<file path="config.mk">
export PLATFORM = ihp-sg13g2
export DESIGN_NAME = fq_demux
export DESIGN_NICKNAME = d
export VERILOG_FILES = /design/src/rtl/fq_pkg.sv /design/src/rtl/fq_sat_counter.sv /design/src/rtl/fq_demux.sv
export SDC_FILE = /design/constraint.sdc
export NUM_CORES = 1
export LEC_CHECK = 0
export BUFFER_PORTS_ARGS = -buffer_cell sg13g2_buf_2
export CAP_MARGIN = 20
export CORE_MARGIN = 35
export CORE_UTILIZATION = 52
export CTS_CLUSTER_DIAMETER = 30
export DETAILED_ROUTE_END_ITERATION = 16
export PLACE_DENSITY_LB_ADDON = 0.12
export SYNTH_ARGS = -nofsm -noshare
export SYNTH_HDL_FRONTEND = slang
export SYNTH_SLANG_ARGS = --single-unit
</file>
<file path="constraint.sdc">
create_clock -name clk -period 1.8 [get_ports clk]
set_clock_uncertainty 0.1 [all_clocks]
set_input_delay 0.36 -clock clk [delete_from_list [all_inputs] [get_ports clk]]
set_output_delay 0.36 -clock clk [all_outputs]
set_load 0.02 [all_outputs]
</file>
<file path="src/rtl/fq_pkg.sv">
// fq_pkg: constants, word type and demux state encoding shared by the fair-queue blocks.
`default_nettype none

package fq_pkg;
  localparam int COUNT_LSB = 0;
  localparam int COUNT_W   = 8;
  localparam int DEST_LSB  = 8;

  typedef logic [63:0] fq_word_t;

  typedef enum logic [0:0] {
    IDLE  = 1'b0,
    BURST = 1'b1
  } fq_demux_state_t;
endpackage

`default_nettype wire

</file>
<file path="src/rtl/fq_sat_counter.sv">
// ----------------------------------------------------------------------------
// fq_sat_counter: up-counter that either saturates at all-ones or wraps.
// Revision: 1.0
// ----------------------------------------------------------------------------
`default_nettype none

module fq_sat_counter #(
  parameter int WIDTH    = 16,
  parameter bit SATURATE = 1'b1
) (
  input  logic             clk,
  input  logic             rst,
  input  logic             inc,
  output logic [WIDTH-1:0] count
);

  always_ff @(posedge clk) begin
    if (rst) begin
      count <= '0;
    end else if (inc && !(SATURATE && (&count))) begin
      count <= count + WIDTH'(1);
    end
  end

endmodule

`default_nettype wire

</file>
<file path="src/rtl/fq_demux.sv">
// ----------------------------------------------------------------------------
// fq_demux: splits the fair-queue output stream into bursts and steers them
// into per-destination FIFOs. Optional statistics: FQ_DEMUX_STATS_EN.
// Revision: 1.0
// ----------------------------------------------------------------------------
`default_nettype none

module fq_demux
  import fq_pkg::*;
#(
  parameter  int NUM_OUT_LOG2 = 3,
  parameter  int TIMEOUT      = 16,
  localparam int NUM_OUT      = 1 << NUM_OUT_LOG2
) (
  input  logic     clk,
  input  logic     rst,
  input  logic     in_valid,
  input  fq_word_t in_data,
  input  logic     fifo_full   [NUM_OUT],
  output logic     fifo_wrreq  [NUM_OUT],
  output fq_word_t fifo_wrdata [NUM_OUT],
  output logic     burst_done,
  output logic     burst_dropped,
  output logic     burst_error
`ifdef FQ_DEMUX_STATS_EN
  ,
  output logic [31:0] stat_words [NUM_OUT],
  output logic [15:0] stat_drops,
  output logic [15:0] stat_timeouts
`endif
);

  localparam logic [7:0] TIMEOUT_C = 8'(TIMEOUT);

  fq_demux_state_t           state, state_nxt;
  logic [NUM_OUT_LOG2-1:0]   dest, dest_nxt, hdr_dest, cur_dest;
  logic [COUNT_W-1:0]        remaining, remaining_nxt, hdr_n;
  logic                      drop, drop_nxt;
  logic [7:0]                idle_cnt, idle_cnt_nxt;
  logic                      cur_full, last_word, drop_now, timeout_hit;
  logic [NUM_OUT-1:0]        wrreq_nxt;
  logic                      done_nxt, dropped_nxt, error_nxt;

  assign hdr_n    = in_data[COUNT_LSB +: COUNT_W];
  assign hdr_dest = in_data[DEST_LSB +: NUM_OUT_LOG2];
  assign cur_dest = (state == IDLE) ? hdr_dest : dest;
  assign cur_full = fifo_full[cur_dest];
  // A header with N of 0 or 1 is its own last word.
  assign last_word   = (state == IDLE) ? (hdr_n <= COUNT_W'(1)) : (remaining == COUNT_W'(1));
  assign drop_now    = ((state == BURST) && drop) || cur_full;
  assign timeout_hit = (state == BURST) && !in_valid && ((idle_cnt + 8'd1) == TIMEOUT_C);

  always_ff @(posedge clk) begin
    if (rst) begin
      state     <= IDLE;
      dest      <= '0;
      remaining <= '0;
      drop      <= 1'b0;
      idle_cnt  <= '0;
    end else begin
      state     <= state_nxt;
      dest      <= dest_nxt;
      remaining <= remaining_nxt;
      drop      <= drop_nxt;
      idle_cnt  <= idle_cnt_nxt;
    end
  end

  always_comb begin
    state_nxt     = state;
    dest_nxt      = dest;
    remaining_nxt = remaining;
    drop_nxt      = drop;
    idle_cnt_nxt  = idle_cnt;
    case (state)
      IDLE: begin
        if (in_valid) begin
          dest_nxt      = hdr_dest;
          remaining_nxt = hdr_n - COUNT_W'(1);
          idle_cnt_nxt  = '0;
          if (last_word) begin
            drop_nxt = 1'b0;
          end else begin
            state_nxt = BURST;
            drop_nxt  = drop_now;
          end
        end
      end
      BURST: begin
        if (in_valid) begin
          remaining_nxt = remaining - COUNT_W'(1);
          idle_cnt_nxt  = '0;
          if (last_word) begin
            state_nxt = IDLE;
            drop_nxt  = 1'b0;
          end else begin
            drop_nxt = drop_now;
          end
        end else if (timeout_hit) begin
          state_nxt    = IDLE;
          drop_nxt     = 1'b0;
          idle_cnt_nxt = '0;
        end else begin
          idle_cnt_nxt = idle_cnt + 8'd1;
        end
      end
      default: state_nxt = IDLE;
    endcase
  end

  always_comb begin
    wrreq_nxt           = '0;
    wrreq_nxt[cur_dest] = in_valid && !drop_now;
    done_nxt            = in_valid && last_word;
    dropped_nxt         = done_nxt && drop_now;
    error_nxt           = timeout_hit;
  end

  always_ff @(posedge clk) begin
    if (rst) begin
      for (int i = 0; i < NUM_OUT; i++) begin
        fifo_wrreq[i]  <= 1'b0;
        fifo_wrdata[i] <= '0;
      end
      burst_done    <= 1'b0;
      burst_dropped <= 1'b0;
      burst_error   <= 1'b0;
    end else begin
      for (int i = 0; i < NUM_OUT; i++) begin
        fifo_wrreq[i] <= wrreq_nxt[i];
        if (wrreq_nxt[i]) begin
          fifo_wrdata[i] <= in_data;
        end
      end
      burst_done    <= done_nxt;
      burst_dropped <= dropped_nxt;
      burst_error   <= error_nxt;
    end
  end

`ifdef FQ_DEMUX_STATS_EN
  for (genvar i = 0; i < NUM_OUT; i++) begin : g_stat_words
    fq_sat_counter #(.WIDTH(32), .SATURATE(1'b0)) u_words (
      .clk   (clk),
      .rst   (rst),
      .inc   (wrreq_nxt[i]),
      .count (stat_words[i])
    );
  end

  fq_sat_counter #(.WIDTH(16), .SATURATE(1'b1)) u_drops (
    .clk   (clk),
    .rst   (rst),
    .inc   (dropped_nxt),
    .count (stat_drops)
  );

  fq_sat_counter #(.WIDTH(16), .SATURATE(1'b1)) u_timeouts (
    .clk   (clk),
    .rst   (rst),
    .inc   (error_nxt),
    .count (stat_timeouts)
  );
`endif

endmodule

`default_nettype wire

</file>
==> results by group, run 1 <==
Outcome
  • Failing checks: fanout limit
  • Outcome: finished with violations

Floorplanning
  • Core area: 84,100 um^2
  • Ports: 598
  • Die Area: 132,000 um^2
  • Die Y: 363 um
  • N_taps: 0
  • Row Count: 76
  • Initial Util: 53.1%
  • Die X: 363 um

Routing
  • DR DRC count: 0
  • DRT Wirelength: 137 mm
  • Metal3 wire len: 60.1 mm
  • Vias/cell: 5.55
  • Vias: 22,600
  • Wirelength per Cell: 33.5 um
  • 1st-iter DRT viols: 1,593
  • Metal2 WL: 70.5 mm
  • Routed Antenna Nets: 0
  • Metal4 wire len: 5.80 mm
  • DRT Pass-1 Iters: 5

Setup path
  • CP startpoint kind: primary input
  • Reg2Reg Depth: 10
  • Data arrival, critical path: 1.92 ns
  • Slowest cell on crit path: dlygate4sd3_1
  • Crit. End Element: flop
  • Reg-to-reg slack, setup: 0.13 ns
  • FF-to-FF End: fifo_wrdata[213]
  • Reg2reg start: state
  • CP Cell Sequence: dlygate4sd3_1, buf_2, mux2_1, nor2b_1, and2_1, nor4_2, buf_8, buf_8, buf_4, mux2_1
  • CP Max Fanout: 7
  • CP peak stage delay: 0.37 ns
  • CP Class: primary input to flop
  • WP data required: 1.97 ns

GRT
  • Vias in the first global route: 22,100
  • First-pass GRT wire length: 191 mm
  • Largest net degree at the start of global routing: 17
  • Tot GR Track Use: 13.0%
  • Initial antenna violation count: 0
  • Grt ovf: 0

Power
  • PD cells: 645 nW/um^2
  • Sw frac: 16.8%
  • Overall Power: 41.9 mW
  • Sequential share of power: 40.0%
  • Logic pwr share: 3.3%
  • Int Pwr: 34.8 mW
  • Clk pwr share: 56.7%
  • VDD IR max: 15,800 uV
  • Static Leakage: 1780 nW
  • Sw Pwr: 7.02 mW

Synthesis
  • Synth Cell Area: 44,700 um^2
  • Register area share after synthesis: 59.6%
  • Count of cell types in the netlist: 36
  • Avg Inst Size Synth: 17.6 um^2
  • Seq cells post-synth: 544
  • Gate count of the mapped netlist: 2,545
  • Most common flop cell mapped by yosys: dfrbpq_1
  • Yosys warning count: 1

Clock network
  • CTS Sinks: 544
  • Worst-path clk slew: 0.02 ns
  • Clock Latency Late Sink: 0.41 ns
  • CTS tree: built
  • Max clock buf depth: 4
  • Number of buffers created by CTS: 197
  • Root Buffer: buf_16
  • CTS H-Tree Depth: 5

Cells and area
  • ANT cells: 0
  • Area of the multi-input gates: 14,900 um^2
  • Most frequent cells in the layout: nand2_1 (856), buf_2 (644), tiehi (544), dfrbpq_1 (543), a21oi_1 (461)
  • Most common cell after layout, fill and taps aside: nand2_1
  • FF/Latch Area: 26,700 um^2
  • Nets: 4,036
  • Share of cells above drive strength 1: 24.4%
  • Area delta synth->final: 45.3%
  • Fillers: 3,299

Placed design
  • RePlAce Congestion: 0.610
  • DP HPWL: 106 mm
  • I/O Buffers: 597

Timing
  • Peak Freq: 573 MHz
  • Crit path time final: 1.74 ns
  • Slew Viols, Final: 0
  • Pin slew with the least headroom to its limit: 0.367 ns
  • Setup tns final: 0 ns
  • Fin. Hold Viols: 0
  • Slew Limit Headroom: 85.4%
  • Final setup vio count: 0
  • Final Cycle Share: 96.9%
  • Max-fanout violation count: 1

Run
  • Number of max-cap violations: 0

Worst hold path
  • Hold path endpoint: fifo_wrdata[198]
  • HP Start: in_data[6]
  • Min-delay worst type: primary input to flop
  • Hold path cells: 3
-- worst max-delay path: cells and delay by family --
kind | cells | cell delay, ns
and+or+nand+nor | 3 | 0.38
muxes | 2 | 0.32
buffers and inverters | 5 | 0.85
-- Yosys cell counts (all sizes together) (3+ instances only) --
cell | n | share of area (%)
and2 | 9 | 0.18
nand3b | 4 | 0.11
a21o | 3 | 0.085
nand2 | 858 | 14
nor4 | 7 | 0.24
nor2b | 133 | 2.7
and3 | 5 | 0.14
nand4 | 9 | 0.22
nand2b | 71 | 1.4
inv | 12 | 0.15
xor2 | 9 | 0.29
mux2 | 70 | 2.8
and4 | 4 | 0.13
xnor2 | 5 | 0.16
buf | 267 | 6.8
o21ai | 15 | 0.30
a21oi | 462 | 9.4
a22oi | 3 | 0.073
nand3 | 14 | 0.28
nor3 | 4 | 0.097
dfrbpq | 544 | 60
nor2 | 26 | 0.42
a221oi | 6 | 0.19
-- layer usage --
layer   track usage [%]  vias to the layer above  part of all wire (%)
Metal5                0                        -                 0.022
Metal4            0.577                        8                   4.3
Metal3             20.7                      727                    44
Metal2             31.8                    10800                    52
Metal1                -                    11100                     -
-- per-stage QoR --
step           cell area (um^2)  utilization [%]  std cells  worst slack (ns)  hold WS (ns)
2_1_floorplan             48600                -       3088             0.275         0.189
3_3_place_gp              54300             64.6       3751          -0.00207         0.182
3_5_place_dp              54300             64.6       3752           -0.0716         0.187
4_1_cts                   64800             77.0       4065            0.0188        0.0330
5_1_grt                   65000             77.2       4074          -0.00529       0.00125
6_report                  65000             77.2       4074            0.0552        0.0881
-- repair_timing --
item / in CTS / in global routing
pin swaps: 1 / 2
gates resized for setup: 0 / 11
endpoints found under the hold margin: 0 / 5
hold buffers: 0 / 5
setup endpoints to repair: 36 / 259
setup buffers: 1 / 4
-- worst max path at each step --
stage | start | endpoint | slack, ns | cells past startpoint
global route | state | fifo_wrdata[194] | -0.005 | 10
finish | in_data[10] | fifo_wrdata[483] | 0.06 | 10
CTS | state | fifo_wrdata[213] | 0.02 | 10
detailed placement | state | fifo_wrdata[213] | -0.07 | 9
global placement | state | fifo_wrdata[243] | -0.002 | 9
floorplan | in_data[9] | fifo_wrdata[452] | 0.27 | 9
-- power by group through the flow --
stage / clock network, mW / registers, mW / logic (mW)
detailed placement: 0 / 16.9 / 1.33
floorplan: 0 / 16.9 / 0.758
finish: 23.7 / 16.7 / 1.39
global route: 24.3 / 16.8 / 1.51
CTS: 23.7 / 16.7 / 1.35
global placement: 0 / 16.8 / 1.31
-- area by class of cell --
class	count	area share [%]
clock inverter	86	0.897
clock buffer	226	15.2
tie	544	6.08
sequential	544	41.0
multi-input combinational	1721	23.0
inverter	12	0.101
timing repair buffer	941	13.7
-- cells by family after synthesis --
kind of cell    synth area share, %
simple gates                   20.0
flops                          59.6
compound gates                 10.0
buf+inv                        6.98
mux                            2.84
xor+xnor                      0.455
other cells                  0.0162
-- state kept, by name, summed over array words and instances, names as in the netlist --
name	cells
drop	1
fifo_wrdata	512
burst_error	1
remaining	8
idle_cnt	8
state	1
burst_dropped	1
fifo_wrreq	8
dest	3
burst_done	1
Note: power is estimated with default switching activity, not from simulation.
==> run 2, diff against run 1 <==
- HOLD_SLACK_MARGIN: default -> 0.15
==> results by group, run 2 (synthesized netlist as in run 1, its figures left out) <==
Outcome
  • Outcome: finished with violations
  • Failing checks: fanout limit

Clock network
  • CTS Sinks: 544
  • Worst-path clk slew: 0.02 ns
  • Clock Latency Late Sink: 0.41 ns
  • Max clock buf depth: 4
  • CTS H-Tree Depth: 5
  • Root Buffer: buf_16
  • Number of buffers created by CTS: 197
  • CTS tree: built

Routing
  • Wirelength per Cell: 33.8 um
  • DRT Pass-1 Iters: 5
  • 1st-iter DRT viols: 1,620
  • Metal2 WL: 72.0 mm
  • DRT Wirelength: 140 mm
  • DR DRC count: 0
  • Metal3 wire len: 60.6 mm
  • Vias/cell: 5.58
  • Metal4 wire len: 7.18 mm
  • Routed Antenna Nets: 0
  • Vias: 23,100

Timing
  • Fin. Hold Viols: 0
  • Slew Limit Headroom: 84.8%
  • Peak Freq: 570 MHz
  • Max-fanout violation count: 1
  • Final Cycle Share: 97.5%
  • Pin slew with the least headroom to its limit: 0.380 ns
  • Crit path time final: 1.76 ns
  • Min Hold Slack: 0.192 ns
  • Slew Viols, Final: 0
  • Final setup vio count: 0

Cells and area
  • Area delta synth->final: 47.7%
  • Max reg flops: 512
  • Finished Layout Cells: 4,138
  • Share of cells above drive strength 1: 24.2%
  • Reg with most FFs: fifo_wrdata
  • Nets: 4,100
  • Most frequent cells in the layout: nand2_1 (856), buf_2 (650), tiehi (544), dfrbpq_1 (543), a21oi_1 (461)
  • Fillers: 3,179
  • Most common cell after layout, fill and taps aside: nand2_1
  • ANT cells: 0

Setup path
  • Reg2Reg Depth: 8
  • CP startpoint kind: primary input
  • Reg-to-reg slack, setup: 0.11 ns
  • Reg2reg start: state
  • Buf/Inv on CP: 4
  • Largest delay contributor family on the critical path: buffers and inverters
  • WP data required: 1.94 ns
  • Slowest cell on crit path: dlygate4sd3_1
  • CP peak stage delay: 0.36 ns
  • Data arrival, critical path: 1.89 ns
  • CP Max Fanout: 8
  • Crit. End Element: flop
  • Most frequent CP cell: buf_2
  • CP Cell Sequence: dlygate4sd3_1, buf_2, nand2b_1, o21ai_1, and3_2, buf_4, buf_2, nand2_1, a21oi_1
  • CP Class: primary input to flop
  • FF-to-FF End: fifo_wrdata[157]

GRT
  • Vias in the first global route: 22,600
  • Tot GR Track Use: 13.3%
  • Initial antenna violation count: 0
  • Largest net degree at the start of global routing: 17
  • First-pass GRT wire length: 196 mm
  • Grt ovf: 0

Floorplanning
  • Ports: 598
  • Initial Util: 53.1%
  • Die Area: 132,000 um^2
  • Die Y: 363 um
  • N_taps: 0
  • Row Count: 76
  • Die X: 363 um
  • Core area: 84,100 um^2

Placed design
  • I/O Buffers: 597
  • Dpl cells: 3,752
  • DP HPWL: 106 mm
  • RePlAce Congestion: 0.610

Worst hold path
  • Hold path cells: 2
  • Hold path endpoint: fifo_wrdata[88]
  • Min-delay worst type: flop to flop
  • HP Start: fifo_wrdata[88]

Power
  • VDD IR max: 15,000 uV
  • PD cells: 636 nW/um^2
  • Static Leakage: 1750 nW

Run
  • Number of max-cap violations: 0
## run 2: cell types whose count changed in the layout (fill, tap and decap cells not counted)
cell	change
buf_4	+1
buf_2	+6
dlygate4sd3_1	+64
buf_1	-7
## run 2: how the worst max path moves through the flow
stage	start	slack, ns	cells after the start	to
2_1_floorplan	in_data[9]	0.27	9	fifo_wrdata[452]
3_3_place_gp	state	-0.002	9	fifo_wrdata[243]
3_5_place_dp	state	-0.07	9	fifo_wrdata[213]
4_1_cts	state	0.02	10	fifo_wrdata[213]
5_1_grt	state	-0.002	8	fifo_wrdata[157]
6_report	in_data[9]	0.04	9	fifo_wrdata[157]
## run 2: what timing repair did
item                                    CTS  global route
hold buffers                             68             1
setup buffers                             1             4
hold endpoints to repair                392             2
endpoints found under the setup margin   36           296
pin swaps                                 1             4
gates resized for setup                   0            18
## run 2: per-layer routing
| layer | vias to the layer above | global-route usage [%] | part of all wire [%] |
|---|---|---|---|
| Metal5 | - | 0 | 0.049 |
| Metal4 | 4 | 0.782 | 5.1 |
| Metal3 | 832 | 20.9 | 43 |
| Metal2 | 11100 | 32.8 | 51 |
| Metal1 | 11200 | - | - |
## run 2: per-stage QoR
stage	setup TNS (ns)	setup WS (ns)	power [mW]	cell area, um^2	util, %
after global routing	-0.00226	-0.00226	42.7	66000	78.5
after detailed placement	-1.17	-0.0716	18.2	54300	64.6
after global placement	-0.00642	-0.00207	18.2	54300	64.6
after CTS	0	0.0188	41.9	65900	78.3
after floorplan	0	0.275	17.7	48600	-
final	0	0.0448	42.0	66000	78.5
## run 2: cell type report
| cell class | count | area (um^2) | share of cell area (%) |
|---|---|---|---|
| sequential | 544 | 26700 | 40.4 |
| multi-input combinational | 1721 | 14900 | 22.6 |
| timing repair buffer | 1005 | 9970 | 15.1 |
| inverter | 12 | 65.3 | 0.0989 |
| clock buffer | 226 | 9880 | 15.0 |
| tie | 544 | 3950 | 5.98 |
| clock inverter | 86 | 582 | 0.882 |
## run 2: worst min-delay path, stage by stage, from the launching register on
cell and delay, ns:
dfrbpq_1 0.17, nand2_1 0.03, a21oi_1 0.05
## run 2: where the power goes
part	switching [mW]	internal (mW)	total, mW
Sequential	0.0889	16.7	16.7
Combinational	0.940	0.543	1.48
Clock	6.05	17.7	23.8
Total	7.08	34.9	42.0
